<file path="src/rtl/calc_op_sched.sv">
// calc_op_sched: operation scheduler for the calculator datapath.
// Evaluates add/sub locally, dispatches mul/div to shared sequential units
// over Go/Done handshakes, traps divide-by-zero before launching the divider,
// and aborts a unit that never answers after TIMEOUT wait cycles.
//
// Ports:
//   CLK, rst            clock (rising edge), synchronous active-high reset
//   Go, op, A, B        request strobe (sampled in IDLE), opcode, operands
//   busy                high whenever the scheduler is not idle
//   unit_x, unit_y      shared operand buses, driven from the latched operands
//   mul_go/mul_done/mul_p          multiplier handshake and product
//   div_go/div_done/div_q/div_r    divider handshake, quotient and remainder
//   result, rem         registered result and remainder (rem is 0 unless div)
//   Done                one-cycle completion pulse
//   Error, timeout      sticky divide-by-zero and watchdog flags
module calc_op_sched #(
  parameter int unsigned WIDTH   = 4,
  parameter int unsigned TIMEOUT = 64
) (
  input  logic                 CLK,
  input  logic                 rst,
  input  logic                 Go,
  input  logic [1:0]           op,
  input  logic [WIDTH-1:0]     A,
  input  logic [WIDTH-1:0]     B,
  output logic                 busy,
  output logic [WIDTH-1:0]     unit_x,
  output logic [WIDTH-1:0]     unit_y,
  output logic                 mul_go,
  input  logic                 mul_done,
  input  logic [2*WIDTH-1:0]   mul_p,
  output logic                 div_go,
  input  logic                 div_done,
  input  logic [WIDTH-1:0]     div_q,
  input  logic [WIDTH-1:0]     div_r,
  output logic [2*WIDTH-1:0]   result,
  output logic [WIDTH-1:0]     rem,
  output logic                 Done,
  output logic                 Error,
  output logic                 timeout
);

  localparam int unsigned TW = (TIMEOUT > 2) ? $clog2(TIMEOUT) : 1;
  localparam logic [TW-1:0] TIMER_MAX = TW'(TIMEOUT - 1);

  typedef enum logic [2:0] {
    S_IDLE,
    S_DECODE,
    S_LAUNCH,
    S_WAIT,
    S_DONE
  } state_t;

  typedef enum logic [1:0] {
    OP_ADD = 2'b00,
    OP_SUB = 2'b01,
    OP_MUL = 2'b10,
    OP_DIV = 2'b11
  } op_t;

  state_t               state_q, state_d;
  op_t                  op_q, op_d;
  logic [WIDTH-1:0]     a_q, a_d;
  logic [WIDTH-1:0]     b_q, b_d;
  logic [TW-1:0]        timer_q, timer_d;
  logic [2*WIDTH-1:0]   result_q, result_d;
  logic [WIDTH-1:0]     rem_q, rem_d;
  logic                 error_q, error_d;
  logic                 timeout_q, timeout_d;
  logic                 sel_done;

  // Only the unit that was launched may complete the operation.
  assign sel_done = (op_q == OP_DIV) ? div_done : mul_done;

  always_comb begin
    state_d   = state_q;
    op_d      = op_q;
    a_d       = a_q;
    b_d       = b_q;
    timer_d   = timer_q;
    result_d  = result_q;
    rem_d     = rem_q;
    error_d   = error_q;
    timeout_d = timeout_q;
    unique case (state_q)
      S_IDLE: begin
        if (Go) begin
          a_d       = A;
          b_d       = B;
          op_d      = op_t'(op);
          error_d   = 1'b0;
          timeout_d = 1'b0;
          state_d   = S_DECODE;
        end
      end
      S_DECODE: begin
        unique case (op_q)
          OP_ADD: begin
            result_d = (2*WIDTH)'(a_q) + (2*WIDTH)'(b_q);
            rem_d    = '0;
            state_d  = S_DONE;
          end
          OP_SUB: begin
            result_d = (2*WIDTH)'(a_q) - (2*WIDTH)'(b_q);
            rem_d    = '0;
            state_d  = S_DONE;
          end
          OP_DIV: begin
            if (b_q == '0) begin
              error_d  = 1'b1;
              result_d = '0;
              rem_d    = '0;
              state_d  = S_DONE;
            end else begin
              state_d  = S_LAUNCH;
            end
          end
          default: state_d = S_LAUNCH;
        endcase
      end
      S_LAUNCH: begin
        timer_d = '0;
        state_d = S_WAIT;
      end
      S_WAIT: begin
        // Completion beats the watchdog when both land on the same cycle.
        if (sel_done) begin
          if (op_q == OP_DIV) begin
            result_d = (2*WIDTH)'(div_q);
            rem_d    = div_r;
          end else begin
            result_d = mul_p;
            rem_d    = '0;
          end
          state_d = S_DONE;
        end else if (timer_q == TIMER_MAX) begin
          timeout_d = 1'b1;
          state_d   = S_DONE;
        end else begin
          timer_d = timer_q + TW'(1);
        end
      end
      S_DONE:  state_d = S_IDLE;
      default: state_d = S_IDLE;
    endcase
  end

  always_ff @(posedge CLK) begin
    if (rst) begin
      state_q   <= S_IDLE;
      op_q      <= OP_ADD;
      a_q       <= '0;
      b_q       <= '0;
      timer_q   <= '0;
      result_q  <= '0;
      rem_q     <= '0;
      error_q   <= 1'b0;
      timeout_q <= 1'b0;
    end else begin
      state_q   <= state_d;
      op_q      <= op_d;
      a_q       <= a_d;
      b_q       <= b_d;
      timer_q   <= timer_d;
      result_q  <= result_d;
      rem_q     <= rem_d;
      error_q   <= error_d;
      timeout_q <= timeout_d;
    end
  end

  // Moore outputs decoded from the state and result registers.
  assign busy    = (state_q != S_IDLE);
  assign mul_go  = (state_q == S_LAUNCH) && (op_q == OP_MUL);
  assign div_go  = (state_q == S_LAUNCH) && (op_q == OP_DIV);
  assign Done    = (state_q == S_DONE);
  assign unit_x  = a_q;
  assign unit_y  = b_q;
  assign result  = result_q;
  assign rem     = rem_q;
  assign Error   = error_q;
  assign timeout = timeout_q;

endmodule

</file>
<file path="config.mk">
export PLATFORM = asap7
export DESIGN_NAME = calc_op_sched
export DESIGN_NICKNAME = d
export VERILOG_FILES = /design/src/rtl/calc_op_sched.sv
export SDC_FILE = /design/constraint.sdc
export NUM_CORES = 1
export LEC_CHECK = 0
export ABC_AREA = 1
export BUFFER_PORTS_ARGS = -buffer_cell BUFx2_ASAP7_75t_R
export CORE_AREA = 1.5 1.5 10.1 9.5
export CORNER = BC
export DETAILED_ROUTE_END_ITERATION = 7
export DIE_AREA = 0 0 11.6 11
export GPL_TIMING_DRIVEN = 0
export PLACE_DENSITY = 0.8
export SYNTH_ARGS = -nofsm -noshare
export SYNTH_HDL_FRONTEND = slang
export SYNTH_SLANG_ARGS = --single-unit
</file>
<file path="constraint.sdc">
# times in ps, capacitances in fF
create_clock -name CLK -period 300 [get_ports CLK]
set_input_delay 60 -clock CLK [delete_from_list [all_inputs] [get_ports CLK]]
set_output_delay 60 -clock CLK [all_outputs]
set_load 0.5 [all_outputs]
</file>
<file path="asap7_excerpts/config.mk">
# Some lines of asap7/config.mk
# The design's config.mk overrides what is set with ?=.
export DONT_USE_CELLS          = *x1p*_ASAP7* *xp*_ASAP7*
export DONT_USE_CELLS          += SDF* ICG*
export IO_PLACER_H             ?= M4
export IO_PLACER_V             ?= M5
export MIN_ROUTING_LAYER       ?= M2
export MIN_CLK_ROUTING_LAYER   ?= M4
export MAX_ROUTING_LAYER       ?= M7
</file>
<file path="asap7_excerpts/tech.lef">
# Some lines of asap7/lef/asap7_tech_1x_201209.lef
LAYER M2
  TYPE ROUTING ;
  DIRECTION HORIZONTAL ;
  WIDTH 0.018 ;
  PITCH 0.045 0.036 ;
END M2
LAYER M3
  TYPE ROUTING ;
  DIRECTION VERTICAL ;
  PITCH 0.036 ;
  WIDTH 0.018 ;
END M3
LAYER M4
  TYPE ROUTING ;
  DIRECTION HORIZONTAL ;
  PITCH 0.048 ;
  WIDTH 0.024 ;
END M4
LAYER M5
  TYPE ROUTING ;
  DIRECTION VERTICAL ;
  PITCH 0.048 ;
  WIDTH 0.024 ;
END M5
LAYER M6
  TYPE ROUTING ;
  DIRECTION HORIZONTAL ;
  PITCH 0.064 ;
  WIDTH 0.032 ;
END M6
LAYER M7
  TYPE ROUTING ;
  DIRECTION VERTICAL ;
  PITCH 0.064 ;
  WIDTH 0.032 ;
  TYPE ROUTING ;
  DIRECTION VERTICAL ;
END M7
# Some lines of asap7/lef/asap7sc7p5t_28_R_1x_220121a.lef
SITE asap7sc7p5t
  CLASS CORE ;
  SIZE 0.054 BY 0.270 ;
END asap7sc7p5t
</file>
<file path="asap7_excerpts/setRC.tcl">
# Some lines of asap7/setRC.tcl
# Resistance in kohm and capacitance in fF, per um of wire. Final timing uses extracted values instead.
set_layer_rc -layer M2 -resistance 4.62311E-02 -capacitance 1.84542E-01
set_layer_rc -layer M3 -resistance 3.63251E-02 -capacitance 1.53955E-01
set_layer_rc -layer M4 -resistance 2.03083E-02 -capacitance 1.89434E-01
set_layer_rc -layer M5 -resistance 1.93005E-02 -capacitance 1.71593E-01
set_layer_rc -layer M6 -resistance 1.18619E-02 -capacitance 1.76146E-01
set_layer_rc -layer M7 -resistance 1.25311E-02 -capacitance 1.47030E-01
set_wire_rc -signal -resistance 3.23151E-02 -capacitance 1.73323E-01
set_wire_rc -clock -resistance 5.13971E-02 -capacitance 1.44549E-01
</file>
<file path="asap7_excerpts/cells.lib">
/* Excerpt of the cell library that the flow read, with its values unchanged. Cells: for some kinds
   of gate, the type with the most instances after synthesis (run 1). It also covers part of the
   worst setup path after layout (run 1). Delay tables are given for some arcs of that path. Further
   tables are examples, with their first few index points only. Units and nominal conditions, the
   same in each file, are given once. Other cells, attributes and tables are omitted. */
/* asap7/lib/NLDM/asap7sc7p5t_INVBUF_RVT_FF_nldm_220122.lib.gz */
library (asap7sc7p5t_INVBUF_RVT_FF_nldm_211120) {
  delay_model : table_lookup;
  capacitive_load_unit (1,ff);
  leakage_power_unit : "1pW";
  time_unit : "1ps";
  voltage_unit : "1V";
  nom_temperature : 0;
  nom_voltage : 0.77;
  operating_conditions (PVT_0P77V_0C) {
    process : 1;
    temperature : 0;
    voltage : 0.77;
  }
  lu_table_template (delay_template_7x7_x1) {
    variable_1 : input_net_transition;
    variable_2 : total_output_net_capacitance;
  }
  cell (BUFx2_ASAP7_75t_R) {
    area : 0.0729;
    pin (Y) {
      direction : output;
      function : "A";
      timing () {
        related_pin : "A";
        timing_sense : positive_unate;
        timing_type : combinational;
        cell_rise (delay_template_7x7_x1) {
          index_1 ("5, 10, 20, 40, 80, 160, 320");
          index_2 ("1.44, 2.88, 5.76, 11.52, 23.04, 46.08, 92.16");
          values ( \
            "12.833, 15.1458, 19.2469, 27.0069, 42.2618, 72.6543, 133.354", \
            "14.375, 16.6819, 20.7855, 28.5441, 43.7948, 74.1835, 134.892", \
            "17.1077, 19.4002, 23.4934, 31.2509, 46.5124, 76.8973, 137.61", \
            "20.8177, 23.184, 27.2907, 35.1222, 50.3904, 80.7705, 141.482", \
            "25.6039, 28.1015, 32.3042, 40.0777, 55.4388, 85.8452, 146.558", \
            "31.6728, 34.398, 38.8072, 46.5747, 61.8341, 92.0182, 152.527", \
            "38.4882, 41.6179, 46.4592, 54.3858, 69.8277, 100.137, 160.306" \
          );
        }
      }
    }
    pin (A) {
      direction : input;
      capacitance : 0.577042;
      rise_capacitance : 0.577042;
      fall_capacitance : 0.576706;
    }
  }
  cell (INVx1_ASAP7_75t_R) {
    area : 0.04374;
    leakage_power () {
      value : 32.6162;
    }
    pin (Y) {
      direction : output;
      function : "!A";
      timing () {
        related_pin : "A";
        timing_sense : negative_unate;
        timing_type : combinational;
        cell_rise (delay_template_7x7_x1) {
          index_1 ("5, 10, 20, 40, 80, 160, 320");
          index_2 ("0.72, 1.44, 2.88, 5.76, 11.52, 23.04, 46.08");
          values ( \
            "5.14806, 7.10554, 10.9386, 18.4988, 33.611, 63.8098, 124.057", \
            "6.61307, 8.77241, 12.5882, 20.1878, 35.2695, 65.3812, 125.717", \
            "8.68634, 11.5546, 16.0743, 23.6779, 38.7117, 68.7532, 129.057", \
            "11.5826, 15.3862, 21.4407, 30.6086, 45.8807, 76.0423, 136.01", \
            "15.5679, 20.7902, 28.861, 41.2033, 59.6935, 89.9615, 149.886", \
            "21.3729, 28.3053, 39.0587, 55.8996, 80.5968, 117.616, 178.899", \
            "30.1036, 39.2435, 53.6985, 75.924, 109.691, 159.007, 233.942" \
          );
        }
      }
    }
    pin (A) {
      direction : input;
      capacitance : 0.683716;
      rise_capacitance : 0.683678;
      fall_capacitance : 0.683716;
    }
  }
}
/* asap7/lib/NLDM/asap7sc7p5t_OA_RVT_FF_nldm_211120.lib.gz */
library (asap7sc7p5t_OA_RVT_FF_nldm_211120) {
  cell (OA21x2_ASAP7_75t_R) {
    area : 0.10206;
    leakage_power () {
      value : 118.393;
    }
    pin (Y) {
      direction : output;
      function : "(A1 * B) + (A2 * B)";
    }
    pin (A1) {
      direction : input;
      capacitance : 0.618357;
      rise_capacitance : 0.61012;
      fall_capacitance : 0.618357;
    }
    pin (A2) {
      direction : input;
      capacitance : 0.64849;
      rise_capacitance : 0.64849;
      fall_capacitance : 0.648421;
    }
    pin (B) {
      direction : input;
      capacitance : 0.636321;
      rise_capacitance : 0.636321;
      fall_capacitance : 0.629252;
    }
  }
}
/* asap7/lib/NLDM/asap7sc7p5t_SIMPLE_RVT_FF_nldm_211120.lib.gz */
library (asap7sc7p5t_SIMPLE_RVT_FF_nldm_250407) {
  lu_table_template (delay_template_7x7) {
    variable_1 : input_net_transition;
    variable_2 : total_output_net_capacitance;
  }
  cell (AND3x1_ASAP7_75t_R) {
    area : 0.08748;
    pin (Y) {
      direction : output;
      function : "(A * B * C)";
      timing () {
        related_pin : "A";
        timing_sense : positive_unate;
        timing_type : combinational;
        cell_rise (delay_template_7x7) {
          index_1 ("5, 10, 20, 40, 80, 160, 320");
          index_2 ("0.72, 1.44, 2.88, 5.76, 11.52, 23.04, 46.08");
          values ( \
            "16.0344, 18.6404, 23.0903, 31.0843, 46.3355, 76.5464, 136.823", \
            "17.3127, 19.9042, 24.3472, 32.3537, 47.6155, 77.8285, 138.107", \
            "19.8466, 22.4517, 26.9087, 34.9106, 50.1874, 80.3965, 140.697", \
            "23.2598, 25.891, 30.4629, 38.6268, 53.9673, 84.1819, 144.492", \
            "28.0943, 30.7526, 35.2763, 43.4149, 58.9087, 89.3045, 149.595", \
            "34.8629, 37.6854, 42.2992, 50.426, 65.7889, 96.2693, 156.899", \
            "44.3464, 47.5245, 52.4611, 60.7998, 76.2058, 106.644, 167.15" \
          );
        }
      }
    }
    pin (A) {
      direction : input;
      capacitance : 0.653322;
      rise_capacitance : 0.652422;
      fall_capacitance : 0.653322;
    }
    pin (B) {
      direction : input;
      capacitance : 0.612447;
      rise_capacitance : 0.612447;
      fall_capacitance : 0.601276;
    }
    pin (C) {
      direction : input;
      capacitance : 0.645417;
      rise_capacitance : 0.645417;
      fall_capacitance : 0.633478;
    }
  }
  cell (NAND2x1_ASAP7_75t_R) {
    area : 0.08748;
    cell_leakage_power : 73.0228;
    leakage_power () {
      value : 73.0228;
    }
    pin (Y) {
      direction : output;
      function : "(!A) + (!B)";
    }
    pin (A) {
      direction : input;
      capacitance : 1.07898;
      rise_capacitance : 1.07898;
      fall_capacitance : 1.04531;
    }
    pin (B) {
      direction : input;
      capacitance : 1.08055;
      rise_capacitance : 1.07894;
      fall_capacitance : 1.08055;
    }
  }
}
/* asap7/lib/NLDM/asap7sc7p5t_SEQ_RVT_FF_nldm_220123.lib */
library (asap7sc7p5t_SEQ_RVT_FF_nldm_220123) {
  power_lut_template (passive_power_template_7x1) {
    variable_1 : input_transition_time;
  }
  cell (DFFHQNx1_ASAP7_75t_R) {
    area : 0.2916;
    leakage_power () {
      value : 150.698;
    }
    pin (QN) {
      direction : output;
      function : "IQN";
    }
    pin (CLK) {
      direction : input;
      capacitance : 0.52201;
      rise_capacitance : 0.517449;
      fall_capacitance : 0.52201;
      internal_power () {
        when : "(!D * !QN)";
        fall_power (passive_power_template_7x1) {
          index_1 ("5, 10");
          values ( \
            "0.729938, 0.724046" \
          );
        }
      }
    }
    pin (D) {
      direction : input;
      capacitance : 0.62135;
      rise_capacitance : 0.62135;
      fall_capacitance : 0.619256;
    }
    ff (IQN,IQNN) {
      clocked_on : "CLK";
      next_state : "!D";
    }
  }
}
</file>
**Yosys cells after proc, flatten, opt, wreduce, memory -nomap -nowiden**

Index checks and enable logic that the tools add are counted.

- $add $sub $neg: 3
- Equal/unequal tests: 19
- Multiplexer cells: 27
- Reduce and logical (&&, ||, !) cells: 18

Operators with widths:

| operator | count |
|---|---|
| $mux W8 | 3 |
| $pmux W8 S3 | 1 |
| $pmux W4 S2 | 2 |
| $pmux W8 S2 | 1 |
| $reduce_and A4 Y1 | 4 |
| $ne A2 B2 Y1 const B | 7 |
| $mux W3 | 4 |
| $mux W4 | 3 |
| $mux W6 | 2 |
| $pmux W3 S4 | 1 |
| $pmux W6 S2 | 1 |
| $ne A3 B3 Y1 const B | 3 |
| $reduce_bool A2 Y1 | 4 |
| $add A6 B1 Y6 const B | 1 |
| $eq A3 B2 Y1 const B | 2 |
| $eq A6 B6 Y1 const B | 1 |
| $mux W1 | 6 |
| $pmux W3 S2 | 1 |
| $add A4 B4 Y5 | 1 |
| $sub A4 B4 Y5 | 1 |
| $eq A2 B2 Y1 const B | 2 |
| $logic_not A4 Y1 | 1 |
| $ne A4 B2 Y1 const B | 1 |
| $pmux W1 S2 | 2 |
| 10 further kinds | 12 |

- Register bits: 33
- Input port bits: 31
- Output and inout bits: 26
- Word-level logic and storage cells: 76

**Depth between registers and ports, before layout**

Gate-level depths: netlist (run 1).

- Depth after elaboration: 4
- Gate-level depth with buffers: 9
- Gate-level depth less buffers: 8

**Least setup slack after synthesis (run 1)**

Ideal clock, no wire load.

- Kind: register to output
- From: register state_q[1]
- To: output port mul_go
- Arrival: 139.6 ps
- Required time: 240.0 ps
- Setup slack: 100.4 ps
- Cell stages (with the launch flop): 6
- Buffers on the path: 2
- Cell sequence: DFFHQNx1 > BUFx3 > INVx1 > AND3x1 > BUFx2 > AND3x1

- Cells in the longest elaborated chain, start to end: 2

RTL lines:

| element | RTL line | RTL |
|---|---|---|
| from (decl) | 61 | `state_t state_q, state_d;` |
| from (signal assigned) | 160 | `state_q <= state_d;` |
| $eq A3 B2 Y1 | 174 | `assign mul_go = (state_q == S_LAUNCH) && (op_q == OP_MUL);` |
| $logic_and A1 B1 Y1 | 174 |  |
| to (decl) | 29 | `output logic mul_go,` |

No other way between the ends.

**Worst setup path after layout (run 1)**

Ends and elaborated chain as after synthesis.

**Use of the excerpt's cells after synthesis (run 1)**

Cells by type:

| library cell | count | area (um^2) |
|---|---|---|
| INVx1 | 42 | 1.837 |
| DFFHQNx1 | 33 | 9.623 |
| OA21x2 | 28 | 2.858 |
| NAND2x1 | 28 | 2.449 |
| AND3x1 | 12 | 1.050 |
| BUFx2 | 9 | 0.656 |
| types not in the excerpt (21) | 119 | 13.836 |
| total | 271 | 32.309 |

**Cell delays on the worst setup path of the routed design (run 1)**

With extracted wires. A load is pins plus wire; the timer also models wire resistance, so a delay can differ from the table's value at that load.

- Kind: register to output
- Clock arrival at the launching flip-flop: 37.1 ps

Arc by arc:

| library cell | timing arc | transitions | input wire delay (ps) | slew at the input (ps) | load capacitance (fF) | arc delay (ps) |
|---|---|---|---|---|---|---|
| DFFHQNx1 | CLK to QN | rise to fall | 0.0 | 23.3 | 0.74 | 37.2 |
| BUFx3 | A to Y | fall to fall | 0.1 | 12.8 | 6.29 | 19.1 |
| INVx1 | A to Y | fall to rise | 0.6 | 14.5 | 7.32 | 25.6 |
| AND3x1 | A to Y | rise to rise | 0.4 | 47.5 | 0.63 | 23.8 |
| BUFx2 | A to Y | rise to rise | 0.0 | 9.1 | 9.90 | 25.3 |
| AND3x1 | A to Y | rise to rise | 0.4 | 34.2 | 0.88 | 22.8 |
| BUFx2 | A to Y | rise to rise | 0.1 | 10.4 | 0.73 | 13.3 |

- Arrival: 206.0 ps
- Required time: 240.0 ps
- Setup slack: 34.0 ps

==> impl_metrics.env, run 1 <==
export IMPL_grt_max_degree=11
export IMPL_path_class="flop to output port"
export IMPL_layout_drive_gt1_share_pct=37.4
export IMPL_post_cts_resized=0
export IMPL_slowest_stage="DFFHQNx1"
export IMPL_overflow=0
export IMPL_final_cells=392
export IMPL_num_nets_final=366
export IMPL_place_ws_ps=77.3
export IMPL_synth_area_um2=32.3
export IMPL_final_cell_mix="BUFx2, INVx1, DFFHQNx1, NAND2x1, OA21x2"
export IMPL_grt_setup_unrepaired="false"
export IMPL_syn_avg_cell_area_um2=0.119
export IMPL_grt_pass1_wl_mm=1.06
export IMPL_synth_cell_types=27
export IMPL_area_delta_synth_final_pct=19.6
export IMPL_hp_class="input port to flop"
export IMPL_place_gp_congestion=0.542
export IMPL_postCtsHoldBufs=0
export IMPL_synth_top_area_share_pct=29.8
export IMPL_postCtsSetupBuffers=0
export IMPL_first_global_vias=2242
export IMPL_wl_per_cell_um=1.65
export IMPL_m4_usage_pct=2.55
export IMPL_ctsRootBufferMaster="BUFx2"
export IMPL_leakage_nw=23.1
export IMPL_final_common_cell="BUFx2"
export IMPL_maxSlewHeadroom_pct=76.7
export IMPL_fin_crit_sh_pct=88.7
export IMPL_cts_num_sinks=33
export IMPL_netlist_top_cells_area="DFFHQNx1, OA21x2, AOI21x1, NAND2x1, OAI21x1"
export IMPL_clk_latency_ps=37
export IMPL_post_dp_hpwl_um=535
export IMPL_use_m2_pct=14.9
export IMPL_dieArea_um2=128
export IMPL_hold_viol=0
export IMPL_slew_viol_final=0
export IMPL_finalSetupTns_ps=0
export IMPL_rows=29
export IMPL_grt_use_total_pct=6.26
export IMPL_crit_fanout=8
export IMPL_period_minus_slack_ps=266
export IMPL_drt_first_pass_iters=2
export IMPL_antenna_left=0
export IMPL_clk_pin_slew_ps=23
export IMPL_placedCellCount=384
export IMPL_cts_path_max_buffers=2
export IMPL_routed_wl_m3_um=281
export IMPL_finClkSkew_ps=2.53
export IMPL_core_area_um2=67.2
export IMPL_yosysWarnings=1
export IMPL_numCtsBuffers=5
export IMPL_fmax_mhz=3760
export IMPL_max_stage_delay_ps=37
export IMPL_die_x_um=11.6
export IMPL_n_antenna_cell=0
export IMPL_finish_utilization_pct=57.5
export IMPL_setup_ws_ps=34.0
export IMPL_status="completed"
export IMPL_numPortBuffers=55
export IMPL_die_h_um=11
export IMPL_io_pins=57
export IMPL_synthCells=271
export IMPL_setup_viol=0
export IMPL_cts_max_level=2
export IMPL_m4_length_um=68
export IMPL_ir_drop_v=0.00292
export IMPL_path_cells="BUFx3 -> INVx1 -> AND3x1 -> BUFx2 -> AND3x1 -> BUFx2"
export IMPL_synth_seq_area_share_pct=29.8
export IMPL_arrival_ps=206
export IMPL_worst_slew_pin_slew_ps=74.5
export IMPL_cp_start_kind="flop"
export IMPL_grt_busiest_layer="M2"
export IMPL_syn_nets=304
export IMPL_critical_path_buf_inv_count=4
export IMPL_wl_m2_um=265
export IMPL_initial_utilization_pct=48.1
export IMPL_routed_wl_um=648
export IMPL_rrSetupSlack_ps=86
export IMPL_netlist_top_cell_by_area="DFFHQNx1"
export IMPL_maxCapViolCount=0
export IMPL_crit_family="buffers and inverters"
export IMPL_vias=2439
export IMPL_use_m3_pct=10.9
export IMPL_vias_per_cell=6.22
export IMPL_end_kind="output port"
export IMPL_route_detailed_drc=0
export IMPL_worst_endpoint_required_ps=240
export IMPL_drtIter0Drc=43
export IMPL_synth_seq_cells=33
export IMPL_cts_tree="built"
export IMPL_pwr_density_cell_nw_per_um2=12700
==> worst paths after layout <==
kind         startpoint          to  cells past startpoint
max reg2reg  state_q[2]      rem[3]                      8
max          state_q[1]      mul_go                      6
min                B[2]   unit_y[2]                      2
min reg2reg  timer_q[5]  timer_q[5]                      1
==> layout make-up <==
cell class | instances | area [um2]
Buffer | 12 | 0.977
Clock buffer | 7 | 0.554
Clock inverter | 1 | 0.0729
Fill cell | 410 | 28.6
Inverter | 43 | 1.90
Multi-Input combinational cell | 183 | 19.8
Sequential cell | 33 | 9.62
Tap cell | 58 | 1.69
Timing Repair Buffer | 55 | 4.01
==> worst register-to-register path, delay by kind of cell, from the launching register on <==
family,cells,stage delay (ps)
simple gates,4,70
buf+inv,2,43
flops,1,47
compound gates,2,44
==> stage by stage <==
stage	hold WS [ps]	power (mW)	area, um2
after floorplan	35.1	0.364	32.3
after global placement	35.9	0.400	38.0
final	34.8	0.490	38.6
after CTS	33.9	0.493	38.6
after global routing	31.8	0.508	38.6
after detailed placement	36.5	0.402	38.0
==> cell families (layout without fill, tap and decap cells) <==
group,after synthesis,after routing,share of synthesized area [%]
buffers and inverters,55,118,8.89
adder cells (fa/ha/maj),2,2,1.26
XOR/XNOR,8,8,3.97
AND/OR/NAND/NOR,80,80,23.1
AO/OA/AOI/OAI,93,93,32.9
flip-flops,33,33,29.8
==> state kept, by name (all words and copies together), names as in the netlist <==
signal and count:
rem 4, op_q 2, Error 1, result 8, timeout 1, timer_q 6, unit_x 4, unit_y 4
state_q 3
==> routing by layer <==
| layer | part of all wire (%) | up-vias |
|---|---|---|
| M7 | 0 | - |
| M6 | 0 | 0 |
| M5 | 5.2 | 0 |
| M4 | 10 | 31 |
| M3 | 43 | 136 |
| M2 | 41 | 1266 |
| M1 | - | 1006 |
==> Yosys cell counts, drive strengths merged <==
cell type	count
AOI211	4
AND4	3
XOR2	5
AOI21	24
OAI21	20
AO22	4
AO21	9
AOI221	1
AND3	12
BUF	12
INV	43
AO221	2
AOI22	1
NOR2	25
OA21	28
NAND2	29
FA	2
OR3	1
XNOR2	3
DFFHQN	33
NOR3	2
AND2	8
==> power breakdown <==
group	internal (mW)	switching, mW	total [mW]
sequential	0.187	0.0113	0.199
clock	0.0365	0.0589	0.0954
combinational	0.0872	0.109	0.196
total	0.311	0.179	0.490
No activity file was read; power rests on OpenSTA's default activity.
==> inputs of run 2 (changes only) <==
--- a/config.mk
+++ b/config.mk
@@ -11,7 +11,6 @@
 export CORNER = BC
 export DETAILED_ROUTE_END_ITERATION = 7
 export DIE_AREA = 0 0 11.6 11
-export GPL_TIMING_DRIVEN = 0
 export PLACE_DENSITY = 0.8
 export SYNTH_ARGS = -nofsm -noshare
 export SYNTH_HDL_FRONTEND = slang
==> run 2 against run 1 <==
Against the previous run:
- clock skew increased by 1.1 ps
- total power is 6.1% higher
- maximum frequency decreased by 5.7%
- flip-flop and latch count did not move
- highest routed layer unchanged
==> impl_metrics.env, run 2 (same netlist as run 1, synthesis figures left out) <==
export IMPL_numPortBuffers=56
export IMPL_grt_pass1_wl_mm=1.09
export IMPL_power_mw=0.520
export IMPL_post_dp_hpwl_um=545
export IMPL_layout_drive_gt1_share_pct=35.9
export IMPL_vias_per_cell=6.43
export IMPL_area_delta_synth_final_pct=18.5
export IMPL_crit_fanout=8
export IMPL_leakage_nw=22.8
export IMPL_crit_path_start="state_q[1]"
export IMPL_clk_latency_ps=38
export IMPL_numCtsBuffers=5
export IMPL_setup_ws_ps=18.0
export IMPL_cts_path_max_buffers=2
export IMPL_core_area_um2=67.2
export IMPL_hp_class="input port to flop"
export IMPL_cts_max_level=2
export IMPL_vias=2468
export IMPL_worst_slew_pin_slew_ps=73.4
export IMPL_ir_drop_v=0.00312
export IMPL_largest_register_ffs=8
export IMPL_maxSlewHeadroom_pct=77.1
export IMPL_io_pins=57
export IMPL_route_detailed_drc=0
export IMPL_end_kind="output port"
export IMPL_clk_pin_slew_ps=23
export IMPL_slew_viol_final=0
export IMPL_rows=29
export IMPL_n_antenna_cell=0
export IMPL_grt_setup_unrepaired="false"
export IMPL_min_to="unit_y[1]"
export IMPL_fin_crit_sh_pct=94.0
export IMPL_postCtsHoldBufs=0
export IMPL_setup_viol=0
export IMPL_area_sequential_um2=9.62
export IMPL_finClkSkew_ps=3.60
export IMPL_worst_endpoint_required_ps=240
export IMPL_die_h_um=11
export IMPL_dieArea_um2=128
export IMPL_drtIter0Drc=46
export IMPL_hold_viol=0
export IMPL_first_global_vias=2353
export IMPL_fillers=396
export IMPL_postCtsSetupBuffers=0
export IMPL_rrSetupSlack_ps=59
export IMPL_final_cell_mix="BUFx2, INVx1, DFFHQNx1, NAND2x1, OA21x2"
export IMPL_r2r_end="rem[1]"
export IMPL_initial_utilization_pct=48.1
export IMPL_drt_first_pass_iters=2
export IMPL_place_gp_congestion=0.546
export IMPL_final_common_cell="BUFx2"
export IMPL_min_from="B[1]"
export IMPL_cts_tree="built"
export IMPL_min_path_cells=2
export IMPL_cts_num_sinks=33
export IMPL_fin_area_um2=38.3
export IMPL_timing_rr_start="state_q[2]"
export IMPL_post_cts_resized=0
export IMPL_grt_use_total_pct=6.47
export IMPL_place_ws_ps=58.0
export IMPL_overflow=0
export IMPL_placedCellCount=376
export IMPL_hold_slack_ps=34.6
export IMPL_maxCapViolCount=0
export IMPL_grt_max_degree=16
export IMPL_final_cells=384
export IMPL_arrival_ps=222
export IMPL_status="completed"
export IMPL_finalSetupTns_ps=0
export IMPL_die_x_um=11.6
export IMPL_reg2reg_depth=8
export IMPL_path_class="flop to output port"
export IMPL_antenna_left=0
export IMPL_num_nets_final=358
export IMPL_pwr_density_cell_nw_per_um2=13600
export IMPL_routed_wl_um=675
export IMPL_finish_utilization_pct=56.9
export IMPL_period_minus_slack_ps=282
export IMPL_wl_per_cell_um=1.76
export IMPL_multi_input_area_um2=19.8
export IMPL_cp_start_kind="flop"
export IMPL_dpl_cell_area_um2=37.4
export IMPL_ctsRootBufferMaster="BUFx2"
export IMPL_fmax_mhz=3550
run 2: cell count changes in the layout (fill, tap and decap cells not counted):
cell / delta
BUFx4f: -1
BUFx3: +1
BUFx2: -8
BUFx12: +2
INVx3: -1
BUFx6f: -1
run 2: how the worst max path moves through the flow:
stage	end	slack (ps)
3_3_place_gp	mul_go	61
5_1_grt	mul_go	8
3_5_place_dp	rem[1]	58
2_1_floorplan	mul_go	100
6_report	mul_go	18
4_1_cts	mul_go	17
run 2: layout make-up:
type	count	area share, %
inverters	43	4.95
clock buffers	8	2.36
multi-input cells	183	51.8
repair buffers	59	11.4
well taps	58	4.42
flip-flops and latches	33	25.1
run 2: worst max-delay path, stage by stage, from the launching register on:
cell and delay [ps]:
DFFHQNx1 57, INVx1 36, AND3x1 50, AND3x1 27, BUFx2 13
run 2: report_power, final:
part | internal, mW | total [mW] | switching (mW)
clock network | 0.0715 | 0.130 | 0.0584
registers | 0.187 | 0.204 | 0.0163
logic | 0.0822 | 0.186 | 0.104
run 2: per-layer routing:
layer	global-route usage [%]	routed length, um	share of wire, %	vias up
M1	-	-	-	990
M4	2.36	66	9.8	33
M3	11.5	293	43	135
M7	0	0	0	-
M5	2.88	40	5.9	0
M6	0	0	0	0
M2	15.0	273	40	1310
==> inputs of run 3 (changes only) <==
--- a/config.mk
+++ b/config.mk
@@ -12,6 +12,7 @@
 export DETAILED_ROUTE_END_ITERATION = 7
 export DIE_AREA = 0 0 11.6 11
 export PLACE_DENSITY = 0.8
+export RECOVER_POWER = 25
 export SYNTH_ARGS = -nofsm -noshare
 export SYNTH_HDL_FRONTEND = slang
 export SYNTH_SLANG_ARGS = --single-unit
==> constraint.sdc (replaced) <==
# times in ps, capacitances in fF
create_clock -name CLK -period 340 [get_ports CLK]
set_input_delay 68 -clock CLK [delete_from_list [all_inputs] [get_ports CLK]]
set_output_delay 68 -clock CLK [all_outputs]
set_load 0.5 [all_outputs]
==> run 3 against run 2 <==
Against the previous run:
- sequential power is 12% lower
- register-to-register slack better by 24 ps
- total power is 14% lower
- critical path depth stayed put
- worst hold slack better by 2.4 ps
- clock-buffer cell count stayed put
- worst setup slack better by 32 ps
- clock skew hardly changed
- global-route usage hardly changed
- via count is 1.6% lower
- sequential share of layout area is 0.22 points higher
- critical path type unchanged
==> impl_metrics.env, run 3 (same netlist as run 1, synthesis figures left out) <==
export IMPL_status="completed"
export IMPL_place_gp_congestion=0.543
export IMPL_largest_register_ffs=8
export IMPL_final_common_cell="BUFx2"
export IMPL_maxSlewHeadroom_pct=58.8
export IMPL_multi_input_area_um2=19.8
export IMPL_pwr_density_cell_nw_per_um2=11800
export IMPL_ir_drop_v=0.00262
export IMPL_max_stage_delay_ps=57
export IMPL_dpl_cell_area_um2=37.1
export IMPL_layout_drive_gt1_share_pct=35.3
export IMPL_postCtsHoldBufs=0
export IMPL_drtIter0Drc=45
export IMPL_setup_viol=0
export IMPL_first_global_vias=2218
export IMPL_final_cell_mix="BUFx2, INVx1, DFFHQNx1, NAND2x1, OA21x2"
export IMPL_maxCapViolCount=0
export IMPL_cp_start_kind="flop"
export IMPL_hold_viol=0
export IMPL_slowest_stage="DFFHQNx1"
export IMPL_dieArea_um2=128
export IMPL_num_nets_final=355
export IMPL_n_antenna_cell=0
export IMPL_hp_class="flop to flop"
export IMPL_wl_per_cell_um=1.72
export IMPL_clk_pin_slew_ps=24
export IMPL_overflow=0
export IMPL_leakage_nw=22.5
export IMPL_postCtsSetupBuffers=0
export IMPL_crit_family="simple AND/OR/NAND/NOR gates"
export IMPL_core_area_um2=67.2
export IMPL_area_sequential_um2=9.62
export IMPL_routed_wl_um=657
export IMPL_grt_setup_unrepaired="false"
export IMPL_grt_max_degree=20
export IMPL_worst_slew_pin_slew_ps=132
export IMPL_cts_max_level=2
export IMPL_route_detailed_drc=0
export IMPL_cts_tree="built"
export IMPL_cp_common_cell="AND3x1"
export IMPL_cts_num_sinks=33
export IMPL_fin_crit_sh_pct=85.2
export IMPL_die_h_um=11
export IMPL_cts_path_max_buffers=2
export IMPL_critical_path_buf_inv_count=2
export IMPL_finClkSkew_ps=3.64
export IMPL_drt_first_pass_iters=2
export IMPL_antenna_left=0
export IMPL_numPortBuffers=56
export IMPL_vias=2428
export IMPL_rows=29
export IMPL_area_delta_synth_final_pct=17.4
export IMPL_clk_latency_ps=39
export IMPL_post_dp_hpwl_um=530
export IMPL_worst_endpoint_required_ps=272
export IMPL_post_cts_resized=0
export IMPL_ctsRootBufferMaster="BUFx2"
export IMPL_fin_area_um2=37.9
export IMPL_die_x_um=11.6
export IMPL_fillers=351
export IMPL_end_kind="output port"
export IMPL_fmax_mhz=3450
export IMPL_initial_utilization_pct=48.1
export IMPL_numCtsBuffers=5
export IMPL_grt_use_total_pct=6.42
export IMPL_crit_fanout=8
export IMPL_path_cells="INVx1 -> AND3x1 -> AND3x1 -> BUFx2"
export IMPL_finalSetupTns_ps=0
export IMPL_slew_viol_final=0
export IMPL_arrival_ps=222
export IMPL_period_minus_slack_ps=290
export IMPL_path_class="flop to output port"
export IMPL_vias_per_cell=6.37
export IMPL_io_pins=57
export IMPL_grt_pass1_wl_mm=1.07
-- run 3: cell types whose count changed in the layout (fill, tap and decap cells not counted), sizes merged --
cell / previous run / this run
BUF: 67 / 64
-- run 3: metrics by stage --
step           total power [mW]  cells  worst slack (ps)  utilization, %  hold WS [ps]
5_1_grt                   0.465    381              42.2            56.4          38.6
3_5_place_dp              0.349    373              89.2            55.2          36.2
2_1_floorplan             0.322    271               132               -          35.1
4_1_cts                   0.451    381              49.3            56.4          37.4
6_report                  0.449    381              50.4            56.4          37.0
3_3_place_gp              0.348    373              92.1            55.2          36.3
-- run 3: layout make-up --
type / count / share of cell area, %
clock buffers: 8 / 2.19
inverters: 43 / 5.00
multi-input cells: 183 / 52.2
flip-flops and latches: 33 / 25.4
well taps: 58 / 4.46
repair buffers: 56 / 10.8
-- run 3: worst paths after layout --
path                            startpoint          to  slack [ps]  depth (start not counted)
worst max-delay path            state_q[1]      mul_go          50                          4
worst min-delay path            timer_q[5]  timer_q[5]          37                          1
worst max register to register     op_q[0]   result[1]          83                          7
worst min register to register  timer_q[5]  timer_q[5]          37                          1
-- run 3: worst register-to-register path: cells and delay by family, from the launching register on --
kind | cells | stage delay, ps
and+or+nand+nor | 3 | 92
DFF | 1 | 60
AOI/OAI and AO/OA | 3 | 59
buffers and inverters | 1 | 34
-- run 3: layer usage --
layer  wire (um)  track usage (%)  share of wire, %  vias up
M5            36             2.62               5.5        0
M6             0                0                 0        0
M7             0                0                 0        -
M1             -                -                 -      984
M2           262             14.9                40     1276
M4            72             2.58                11       35
M3           286             11.4                44      133
-- run 3: power by group --
part	internal (mW)	switching, mW	total (mW)
sequential	0.165	0.0143	0.180
combinational	0.0723	0.0908	0.163
clock	0.0536	0.0522	0.106
total	0.291	0.157	0.449
